[src/rtl/baccarat_if.sv]
// Card-datapath link for the baccarat controller: hand scores and the player third
// card come in, the six card-load strobes and the two win lights go out.
interface baccarat_if;
    logic [3:0] pscore;
    logic [3:0] dscore;
    logic [3:0] pcard3;
    logic       load_pcard1;
    logic       load_pcard2;
    logic       load_pcard3;
    logic       load_dcard1;
    logic       load_dcard2;
    logic       load_dcard3;
    logic       player_win_light;
    logic       dealer_win_light;

    modport master (
        input  pscore, dscore, pcard3,
        output load_pcard1, load_pcard2, load_pcard3,
        output load_dcard1, load_dcard2, load_dcard3,
        output player_win_light, dealer_win_light
    );

    modport slave (
        output pscore, dscore, pcard3,
        input  load_pcard1, load_pcard2, load_pcard3,
        input  load_dcard1, load_dcard2, load_dcard3,
        input  player_win_light, dealer_win_light
    );
endinterface

[src/rtl/baccarat_fsm.sv]
// Baccarat game sequencer: deals four cards, applies the natural and third-card
// rules on the datapath scores, then holds the win lights until reset.
module baccarat_fsm (
    input  logic        slow_clock,
    input  logic        reset,
    baccarat_if.master  bus
);

    typedef enum logic [3:0] {
        RST     = 4'd0,
        DEAL_P1 = 4'd1,
        DEAL_D1 = 4'd2,
        DEAL_P2 = 4'd3,
        DEAL_D2 = 4'd4,
        EVAL    = 4'd5,
        DEAL_P3 = 4'd6,
        EVAL_B  = 4'd7,
        DEAL_D3 = 4'd8,
        DONE    = 4'd9
    } state_t;

    state_t     state_q, state_d;
    logic [5:0] loads_q, loads_d;   // {p1, d1, p2, d2, p3, d3}
    logic       pwin_q, pwin_d;
    logic       dwin_q, dwin_d;

    // Face cards and tens count as zero; banker's tableau keyed on his score.
    function automatic logic banker_draws(input logic [3:0] d, input logic [3:0] c3);
        logic [3:0] v;
        logic       draw;
        v = (c3 >= 4'd10) ? 4'd0 : c3;
        case (d)
            4'd0, 4'd1, 4'd2: draw = 1'b1;
            4'd3:             draw = (v != 4'd8);
            4'd4:             draw = (v >= 4'd2) && (v <= 4'd7);
            4'd5:             draw = (v >= 4'd4) && (v <= 4'd7);
            4'd6:             draw = (v >= 4'd6) && (v <= 4'd7);
            default:          draw = 1'b0;
        endcase
        return draw;
    endfunction

    // Next-state selection and registered-output decode of the next state.
    always_comb begin
        state_d = state_q;
        loads_d = 6'b000000;
        pwin_d  = 1'b0;
        dwin_d  = 1'b0;

        case (state_q)
            RST:     state_d = DEAL_P1;
            DEAL_P1: state_d = DEAL_D1;
            DEAL_D1: state_d = DEAL_P2;
            DEAL_P2: state_d = DEAL_D2;
            DEAL_D2: state_d = EVAL;
            EVAL: begin
                if ((bus.pscore >= 4'd8) || (bus.dscore >= 4'd8)) begin
                    state_d = DONE;
                end else if (bus.pscore <= 4'd5) begin
                    state_d = DEAL_P3;
                end else if (bus.dscore <= 4'd5) begin
                    state_d = DEAL_D3;
                end else begin
                    state_d = DONE;
                end
            end
            DEAL_P3: state_d = EVAL_B;
            EVAL_B: begin
                if (banker_draws(bus.dscore, bus.pcard3)) begin
                    state_d = DEAL_D3;
                end else begin
                    state_d = DONE;
                end
            end
            DEAL_D3: state_d = DONE;
            DONE:    state_d = DONE;
            default: state_d = RST;
        endcase

        // Outputs are registered, so decode the state being entered.
        case (state_d)
            DEAL_P1: loads_d = 6'b100000;
            DEAL_D1: loads_d = 6'b010000;
            DEAL_P2: loads_d = 6'b001000;
            DEAL_D2: loads_d = 6'b000100;
            DEAL_P3: loads_d = 6'b000010;
            DEAL_D3: loads_d = 6'b000001;
            default: loads_d = 6'b000000;
        endcase

        if (state_d == DONE) begin
            pwin_d = (bus.pscore >= bus.dscore);
            dwin_d = (bus.dscore >= bus.pscore);
        end else begin
            pwin_d = 1'b0;
            dwin_d = 1'b0;
        end
    end

    // State and output registers with synchronous active-low reset.
    always_ff @(posedge slow_clock) begin
        if (!reset) begin
            state_q <= RST;
            loads_q <= 6'b000000;
            pwin_q  <= 1'b0;
            dwin_q  <= 1'b0;
        end else begin
            state_q <= state_d;
            loads_q <= loads_d;
            pwin_q  <= pwin_d;
            dwin_q  <= dwin_d;
        end
    end

    assign bus.load_pcard1      = loads_q[5];
    assign bus.load_dcard1      = loads_q[4];
    assign bus.load_pcard2      = loads_q[3];
    assign bus.load_dcard2      = loads_q[2];
    assign bus.load_pcard3      = loads_q[1];
    assign bus.load_dcard3      = loads_q[0];
    assign bus.player_win_light = pwin_q;
    assign bus.dealer_win_light = dwin_q;

endmodule

[src/flat_wrapper.sv]
// flat-port wrapper written by rule: the top's interface ports become plain ports
module baccarat_fsm_flat 
  (slow_clock, reset, bus_pscore, bus_dscore, bus_pcard3, bus_load_pcard1, bus_load_pcard2, bus_load_pcard3, bus_load_dcard1, bus_load_dcard2, bus_load_dcard3, bus_player_win_light, bus_dealer_win_light);
  baccarat_if bus_i ();
  input  logic slow_clock;
  input  logic reset;
  input wire logic [$bits(bus_i.pscore)-1:0] bus_pscore;
  input wire logic [$bits(bus_i.dscore)-1:0] bus_dscore;
  input wire logic [$bits(bus_i.pcard3)-1:0] bus_pcard3;
  output wire logic [$bits(bus_i.load_pcard1)-1:0] bus_load_pcard1;
  output wire logic [$bits(bus_i.load_pcard2)-1:0] bus_load_pcard2;
  output wire logic [$bits(bus_i.load_pcard3)-1:0] bus_load_pcard3;
  output wire logic [$bits(bus_i.load_dcard1)-1:0] bus_load_dcard1;
  output wire logic [$bits(bus_i.load_dcard2)-1:0] bus_load_dcard2;
  output wire logic [$bits(bus_i.load_dcard3)-1:0] bus_load_dcard3;
  output wire logic [$bits(bus_i.player_win_light)-1:0] bus_player_win_light;
  output wire logic [$bits(bus_i.dealer_win_light)-1:0] bus_dealer_win_light;
  assign bus_i.pscore = bus_pscore;
  assign bus_i.dscore = bus_dscore;
  assign bus_i.pcard3 = bus_pcard3;
  assign bus_load_pcard1 = bus_i.load_pcard1;
  assign bus_load_pcard2 = bus_i.load_pcard2;
  assign bus_load_pcard3 = bus_i.load_pcard3;
  assign bus_load_dcard1 = bus_i.load_dcard1;
  assign bus_load_dcard2 = bus_i.load_dcard2;
  assign bus_load_dcard3 = bus_i.load_dcard3;
  assign bus_player_win_light = bus_i.player_win_light;
  assign bus_dealer_win_light = bus_i.dealer_win_light;
  baccarat_fsm u_core (.slow_clock(slow_clock), .reset(reset), .bus(bus_i));
endmodule
[config.mk]
export PLATFORM = ihp-sg13g2
export DESIGN_NAME = baccarat_fsm_flat
export DESIGN_NICKNAME = d
export VERILOG_FILES = /design/src/rtl/baccarat_if.sv /design/src/rtl/baccarat_fsm.sv /design/src/flat_wrapper.sv
export SDC_FILE = /design/constraint.sdc
export NUM_CORES = 1
export LEC_CHECK = 0
export BUFFER_PORTS_ARGS = -buffer_cell sg13g2_buf_4
export CAP_MARGIN = 20
export CORE_AREA = 20 20 83 86
export DETAILED_ROUTE_END_ITERATION = 12
export DIE_AREA = 0 0 103 106
export HOLD_SLACK_MARGIN = 0.08
export PLACE_DENSITY = 0.48
export SLEW_MARGIN = 5
export SYNTH_ARGS = -nofsm -noshare
export SYNTH_HDL_FRONTEND = slang
export SYNTH_SLANG_ARGS = --single-unit
[constraint.sdc]
create_clock -name slow_clock -period 1.9 [get_ports slow_clock]
set_clock_uncertainty 0.1 [all_clocks]
set_input_delay 0 -clock slow_clock [delete_from_list [all_inputs] [get_ports slow_clock]]
set_output_delay 0 -clock slow_clock [all_outputs]
set_load 0.005 [all_outputs]
==> out/metrics.yaml, run 1 <==
cts_root_buf: "buf_2"
path_class: "input pin to flip-flop"
htreeDepth: 1
holdCritPathClass: "input pin to flip-flop"
antenna_left: 0
metal4WireLength_um: 24
path_max_fanout: 4
overflow: 0
synth.area.top_cells: "dfrbpq_1, nor2b_1, nor2_1, a21oi_1, nand2_1"
crit_end: "u_core.loads_q[1]"
pwr-share-clk_pct: 15.4
fmax_mhz: 781
cp.arrival_ns: 1.23
leakagePower_nw: 141
drt_iter0_drc: 12
yosysUniqueCellTypes: 22
required_ns: 1.85
status: "finished, final reports clean"
final-setup-viol-count: 0
synth_top_area_share_pct: 50.2
portBuffers: 21
synthCells: 75
timing.rr.end: "u_core.bus.dealer_win_light"
maxCapViolations: 0
combPwrFrac_pct: 13.6
gp_congestion: 0.514
power.density_mw_per_mm2: 305
fin_area_mm2: 0.00165
timing.slew.headroom_pct: 91.8
dp_hpwl_um: 1850
ctsResizeCount: 0
numClockSinks: 12
worst_slew_pin_slew_ns: 0.206
p_int_mw: 0.423
drt_first_pass_iters: 3
coreArea_mm2: 0.00377
grt_pass1_wl_um: 3670
r2r_slack_ns: 0.82
maxSlewViolCount: 0
fin_cells: 114
syn_area_mm2: 0.00117
numCtsBuffers: 3
synthTopCellsByCount: "dfrbpq_1, nor2_1, nor2b_1, nand2_1"
n_antenna_cell: 0
initial_core_util_pct: 31.1
place_inst: 107
wl_metal3_um: 1060
regToRegStartpoint: "u_core.state_q[1]"
wl_um: 2160
fillers: 239
final.period_utilization_pct: 67.4
drive_gt1_share_pct: 21.9
synth_seq_cells: 12
path_clk_slew_ns: 0.06
r2r_cells: 5
post_drt_wl_per_cell_um: 18.9
route.layer.metal2.wl_um: 1080
yosysSeqAreaShare_pct: 50.2
yosys_warnings: 1
postSynthAreaPerCell_um2: 15.6
fin_crit_ns: 1.28
vias: 576
utilization_pct: 43.7
clock_path_buffers: 2
ioPinCount: 22
cts_tree: "built"
grt_use_total_pct: 3.08
taps: 0
switchingPower_mw: 0.0804
cp-end-kind: "flip-flop"
die_x_um: 103
final-hold-violation-count: 0
insertion_delay_ns: 0.16
nets: 130
num_rows: 16
rsz0062_at_grt: "false"
ir_drop_v: 0.00341
drv_fanout: 0
tns_ns: 0
die_h_um: 106
drc: 0
area_delta_synth_final_pct: 40.7
grt_max_degree: 8
crit_path_start_kind: "input pin"
viasPerCell: 5.05
antenna_found_initial: 0
dpl_cell_area_mm2: 0.00156
p_sw_share_pct: 16.0
ys.flop_type: "dfrbpq_1"
grt_pass1_vias: 639
die-area_mm2: 0.0109
synth_top_area_cell: "dfrbpq_1"
startpoint: "bus_dscore[3]"
total_power_mw: 0.504
maxUsedRoutingLayer: "Metal4"
min_from: "bus_dscore[2]"
sequentialPowerShare_pct: 70.9
yosysMostFrequentCell: "dfrbpq_1"
[critical path: stages]
cell and delay, ns:
dlygate4sd3_1 0.36, buf_4 0.08, or2_1 0.12, a21oi_2 0.09, dlygate4sd3_1 0.41, and4_1 0.16
[stage by stage]
step           setup WS (ns)  hold WS [ns]
3_5_place_dp           0.849        0.0745
5_1_grt                0.589        0.0941
2_1_floorplan          0.987       -0.0135
6_report               0.619        0.0864
4_1_cts                0.611        0.0879
3_3_place_gp           0.896        0.0753
[layout make-up]
type                            instances  area [um2]  area share (%)
Multi-Input combinational cell         57         550            33.3
Clock buffer                            3        27.2            1.65
Sequential cell                        12         588            35.6
Tie cell                               12        87.1            5.28
Inverter                                5        27.2            1.65
Timing Repair Buffer                   25         370            22.4
[registers in the layout, indices dropped and copies added (netlist names)]
register / cells
u_core.bus.dealer_win_light: 1
u_core.bus.player_win_light: 1
u_core.loads_q: 6
u_core.state_q: 4
[layout by cell type (no fill, tap or decap), types with 3 or more instances in the layout]
| cell type | instances |
|---|---|
| buf_4 | 21 |
| dfrbpq_1 | 12 |
| tiehi | 12 |
| nor2_1 | 8 |
| nor2b_1 | 7 |
| nand2_1 | 6 |
| inv_1 | 5 |
| a21oi_1 | 5 |
| nand2b_1 | 4 |
| nor4_1 | 4 |
| o21ai_1 | 4 |
| dlygate4sd3_1 | 4 |
| nor3_1 | 3 |
| buf_2 | 3 |
[logic make-up (layout without fill, tap and decap cells)]
logic type	Yosys count	in the layout	share of synthesized area, %
AND/OR/NAND/NOR	44	44	35.1
flip-flops	12	12	50.2
AO/OA/AOI/OAI	11	11	9.29
buffers and inverters	5	33	2.32
XOR/XNOR	2	2	2.48
other	1	12	0.619
[timing repair]
item | CTS | global route
hold buffers | 4 | 0
setup buffers | 0 | 0
endpoints found under the hold margin | 12 | 0
[routing by layer]
layer / global-route usage [%] / up-vias
Metal2: 7.49 / 237
Metal3: 5.17 / 4
Metal1: - / 335
Metal5: 0 / -
Metal4: 0 / 0
[how the worst min path moves through the flow]
stage	end	cells after the start
6_report	u_core.loads_q[0]	4
5_1_grt	u_core.bus.dealer_win_light	5
4_1_cts	u_core.bus.dealer_win_light	5
3_5_place_dp	u_core.state_q[0]	2
3_3_place_gp	u_core.state_q[0]	2
2_1_floorplan	u_core.state_q[0]	1
[power by group through the flow]
stage | logic (mW) | registers (mW) | clock network (mW)
floorplan | 0.0317 | 0.362 | 0
global placement | 0.0646 | 0.363 | 0
detailed placement | 0.0640 | 0.363 | 0
CTS | 0.0694 | 0.357 | 0.0832
global route | 0.0770 | 0.357 | 0.0913
finish | 0.0685 | 0.357 | 0.0778
(Power assumes the default switching activity.)
==> run 2, diff against run 1 <==
PLACE_DENSITY = 0.5   (was 0.48)
clock period = 1.1 ns   (was 1.9 ns; I/O delays follow)
==> run 2 against run 1 <==
Via count up 3.5%. Global-route usage up 0.087 points. Critical path depth unchanged. Flip-flop and latch count unchanged. First-iteration DRC count up 140%. Sequential share of layout area about the same. Utilization up 0.29 points. Highest routed layer unchanged.
==> out/metrics.yaml, run 2 (synthesis gave the netlist of run 1 again) <==
status: "finished, final reports clean"
drive_gt1_share_pct: 25.4  # +3.5 points
fin_crit_ns: 1.05
die-area_mm2: 0.0109  # unchanged
drv_fanout: 0  # unchanged
seqCellArea_um2: 591  # +0.62%
grt_pass1_wl_um: 3640  # -0.98%
post_drt_wl_per_cell_um: 19.5  # +3.2%
rsz0062_at_grt: "false"
multiInputGateArea_um2: 557  # +1.3%
final-hold-violation-count: 0  # unchanged
antenna_found_initial: 0  # unchanged
place_inst: 107  # unchanged
n_antenna_cell: 0  # unchanged
maxCapViolations: 0  # unchanged
clock_path_buffers: 2  # unchanged
num_rows: 16  # unchanged
coreArea_mm2: 0.00377  # unchanged
viasPerCell: 5.23  # +3.5%
initial_core_util_pct: 31.1  # unchanged
utilization_pct: 44.0  # +0.29 points
area_delta_synth_final_pct: 41.6
path_max_fanout: 4  # unchanged
final-setup-viol-count: 0  # unchanged
drt_iter0_drc: 29  # +17
fin_cells: 114  # unchanged
cp-end-kind: "flip-flop"
layout_common_cells: "buf_4, tiehi, dfrbpq_1, nor2_1, nor2b_1"
total_power_mw: 0.874  # +74%
crit_path_start_kind: "input pin"
grt_use_total_pct: 3.17  # +0.087 points
nets: 130  # unchanged
gp_congestion: 0.531  # +3.3%
fin_area_mm2: 0.00166  # +0.66%
numCtsBuffers: 3  # unchanged
cp.arrival_ns: 1.00  # -0.23 ns
hold_buffers: 4  # unchanged
numClockSinks: 12  # unchanged
cts_root_buf: "buf_2"
vias: 596  # +3.5%
ir_drop_v: 0.00226  # -34%
fmax_mhz: 953
largest_register_ff_count: 6  # unchanged
drc: 0  # unchanged
cts_setup_buffers: 0  # unchanged
taps: 0  # unchanged
ioPinCount: 22  # unchanged
cts_tree: "built"
wl_um: 2220  # +3.2%
maxSlewViolCount: 0  # unchanged
fillers: 238  # -0.42%
largest_register: "u_core.loads_q"
antenna_left: 0  # unchanged
grt_max_degree: 8  # unchanged
insertion_delay_ns: 0.16  # about the same
htreeDepth: 1  # unchanged
holdCritPathClass: "input pin to flip-flop"
required_ns: 1.05  # -0.80 ns
leakagePower_nw: 141  # about the same
final_common_cell: "buf_4"
timing.slew.headroom_pct: 92.4  # +0.63 points
path_clk_slew_ns: 0.06  # about the same
reg_top3: "u_core.loads_q x6, u_core.state_q x4"
worst_slew_pin_slew_ns: 0.190  # -0.0157 ns
drt_first_pass_iters: 4  # +1
power.density_mw_per_mm2: 527  # +72%
overflow: 0  # unchanged
dpl_cell_area_mm2: 0.00156  # unchanged
portBuffers: 21  # unchanged
final.period_utilization_pct: 95.4
path_class: "input pin to flip-flop"
dp_hpwl_um: 1880  # +1.6%
die_h_um: 106  # unchanged
tns_ns: 0  # unchanged
grt_pass1_vias: 607  # -5.0%
die_x_um: 103  # unchanged
## run 2: changes by cell type in the layout (fill, tap and decap cells not counted)
cell      delta
nor2_2       +1
dfrbpq_2     +2
nand2_1      -1
nor2_1       -1
nand2_2      +1
dfrbpq_1     -2
## run 2: worst paths after layout
path              depth (start not counted)              start                           to  slack, ns
setup reg to reg                          5  u_core.state_q[2]  u_core.bus.player_win_light       0.11
hold / removal                            4      bus_dscore[3]            u_core.loads_q[0]       0.03
hold reg to reg                           1  u_core.state_q[0]            u_core.loads_q[5]       0.21
setup / recovery                          6      bus_pscore[1]  u_core.bus.player_win_light       0.05
## run 2: worst max-delay path, stage by stage
cell and delay [ns]:
dlygate4sd3_1 0.35, buf_4 0.10, a21oi_2 0.08, a21o_1 0.14, o21ai_1 0.17, and3_1 0.16
## run 2: metal layers
layer,up-vias,wire (um),GRT usage (%)
Metal1,336,-,-
Metal2,256,1080,7.63
Metal3,4,1120,5.37
Metal4,0,32,0
Metal5,-,0,0
## run 2: cell type report
cell class | instances | area share, %
flip-flops and latches | 12 | 35.6
multi-input cells | 57 | 33.6
repair buffers | 25 | 22.3
tie cells | 12 | 5.25
clock buffers | 3 | 1.64
inverters | 5 | 1.64
## run 2: power breakdown
part | switching [mW] | total [mW] | internal, mW
registers | 0.00887 | 0.619 | 0.610
logic | 0.0519 | 0.119 | 0.0672
clock network | 0.0815 | 0.136 | 0.0545
## run 2: stage by stage
stage               worst slack [ns]  hold WS [ns]
floorplan                      0.187       -0.0135
global placement               0.114        0.0741
detailed placement            0.0597        0.0745
CTS                           0.0317        0.0291
global route                 0.00290        0.0394
finish                        0.0504        0.0316
## run 2: timing repair
action / 4_1_cts / 5_1_grt
setup endpoints to repair: 0 / 4
hold endpoints to repair: 12 / 2
gates resized for setup: 0 / 4
==> run 3, diff against run 2 <==
BUFFER_PORTS_ARGS = -buffer_cell sg13g2_buf_2   (was -buffer_cell sg13g2_buf_4)
==> run 3 against run 2 <==
Critical path depth unchanged. Worst setup slack improved by 0.0013 ns. Wire length increased by 1.3%. Register-to-register slack about the same. Critical path type unchanged. Largest cell class unchanged. Largest power group unchanged.
==> out/metrics.yaml, run 3 (synthesis gave the netlist of run 1 again) <==
numCtsBuffers: 3  # unchanged
post_drt_wl_per_cell_um: 19.6  # +0.42%
taps: 0  # unchanged
cts_root_buf: "buf_2"
clock_path_buffers: 2  # unchanged
max_stage_delay_ns: 0.35  # about the same
path_class: "input pin to flip-flop"
holdCritPathClass: "input pin to flip-flop"
num_rows: 16  # unchanged
reg_top3: "u_core.loads_q x6, u_core.state_q x4"
metal4WireLength_um: 12  # -63%
die_h_um: 106  # unchanged
area_delta_synth_final_pct: 33.6
n_antenna_cell: 0  # unchanged
final_common_cell: "buf_2"
grt_pass1_wl_um: 3660  # +0.58%
portBuffers: 21  # unchanged
drt_first_pass_iters: 4  # unchanged
antenna_left: 0  # unchanged
final-setup-viol-count: 0  # unchanged
critPathBufInv: 2  # unchanged
holdWs_ns: 0.0564  # +0.0249 ns
maxSlewViolCount: 0  # unchanged
fin_crit_ns: 1.05  # -0.00133 ns
layout_common_cells: "buf_2, tiehi, dfrbpq_1, nor2_1, nor2b_1"
power.density_mw_per_mm2: 549  # +4.3%
die-area_mm2: 0.0109  # unchanged
tns_ns: 0  # unchanged
timing.slew.headroom_pct: 92.2  # -0.20 points
place_inst: 107  # unchanged
cts_tree: "built"
antenna_found_initial: 0  # unchanged
ioPinCount: 22  # unchanged
drt_iter0_drc: 35  # +21%
wl_um: 2250  # +1.3%
crit_path_start_kind: "input pin"
slowest_stage: "dlygate4sd3_1"
cp.arrival_ns: 1.00  # about the same
r2r_slack_ns: 0.10  # about the same
insertion_delay_ns: 0.16  # about the same
viasPerCell: 5.25  # +0.46%
final.period_utilization_pct: 95.3  # -0.12 points
cpLargestDelayFamily: "buffers and inverters"
initial_core_util_pct: 31.1  # unchanged
path_max_fanout: 4  # unchanged
cp-end-kind: "flip-flop"
overflow: 0  # unchanged
drc: 0  # unchanged
coreArea_mm2: 0.00377  # unchanged
leakagePower_nw: 142  # +0.92%
die_x_um: 103  # unchanged
maxCapViolations: 0  # unchanged
grt_max_degree: 8  # unchanged
required_ns: 1.05  # about the same
worst_slew_pin_slew_ns: 0.195  # +0.00493 ns
ir_drop_v: 0.00218  # -3.6%
grt_use_total_pct: 3.11  # -0.058 points
fmax_mhz: 954  # +0.13%
htreeDepth: 1  # unchanged
status: "finished, final reports clean"
wl_metal3_um: 1090  # -2.2%
largest_register_ff_count: 6  # unchanged
path_cells: "dlygate4sd3_1 > buf_2 > a21oi_2 > a21o_1 > o21ai_1 > and3_1"
final-hold-violation-count: 0  # unchanged
drv_fanout: 0  # unchanged
dp_hpwl_um: 1870  # -0.97%
drive_gt1_share_pct: 25.2  # -0.22 points
path_clk_slew_ns: 0.06  # about the same
largest_register: "u_core.loads_q"
gp_congestion: 0.531  # unchanged
fillers: 248  # +4.2%
vias: 604  # +1.3%
fin_cells: 115  # +0.88%
nets: 131  # +0.77%
grt_pass1_vias: 650  # +7.1%
rsz0062_at_grt: "false"
numClockSinks: 12  # unchanged
cts_setup_buffers: 0  # unchanged
route.layer.metal2.wl_um: 1150  # +7.0%
## run 3: cell count changes in the layout (fill, tap and decap cells not counted), sizes merged
| cell | delta |
|---|---|
| dlygate4sd3 | +1 |
## run 3: where the power goes
part | internal (mW) | switching [mW]
clock network | 0.0544 | 0.0785
registers | 0.611 | 0.00905
logic | 0.0554 | 0.0518
total | 0.720 | 0.139
## run 3: timing repair
action	4_1_cts	5_1_grt
endpoints found under the setup margin	0	4
resized for setup	0	4
hold buffers	4	1
hold endpoints to repair	11	2
## run 3: cell type report
cell class | instances | area, um2 | share of cell area, %
tie | 12 | 87.1 | 5.56
sequential | 12 | 591 | 37.8
inverter | 5 | 27.2 | 1.74
timing repair buffer | 26 | 272 | 17.4
clock buffer | 3 | 27.2 | 1.74
multi-input combinational | 57 | 561 | 35.8
## run 3: path summary, 6_finish.rpt
check / depth (start not counted) / startpoint / endpoint
max: 6 / bus_pscore[2] / u_core.bus.player_win_light
min: 4 / bus_pscore[3] / u_core.loads_q[1]
max reg2reg: 5 / u_core.state_q[3] / u_core.bus.dealer_win_light
min reg2reg: 1 / u_core.state_q[0] / u_core.loads_q[5]
## run 3: metal layers
layer / up-vias / GRT usage (%) / part of all wire [%]
Metal5: - / 0 / 0
Metal4: 0 / 0 / 0.53
Metal3: 3 / 5.27 / 48
Metal2: 264 / 7.49 / 51
Metal1: 337 / - / -
## run 3: tightest hold or removal path, delay by kind of cell
family / cells / cell delay, ns
simple gates: 2 / 0.17
buf+inv: 1 / 0.06
compound gates: 1 / 0.05
## run 3: per-stage QoR
step	utilization [%]	setup slack [ns]	area [um2]	power [mW]
global placement	38.2	0.117	1440	0.723
global route	41.5	0.0000766	1570	0.899
floorplan	-	0.187	1250	0.681
finish	41.5	0.0517	1570	0.860
detailed placement	38.2	0.0526	1440	0.724
CTS	40.7	0.0226	1530	0.864
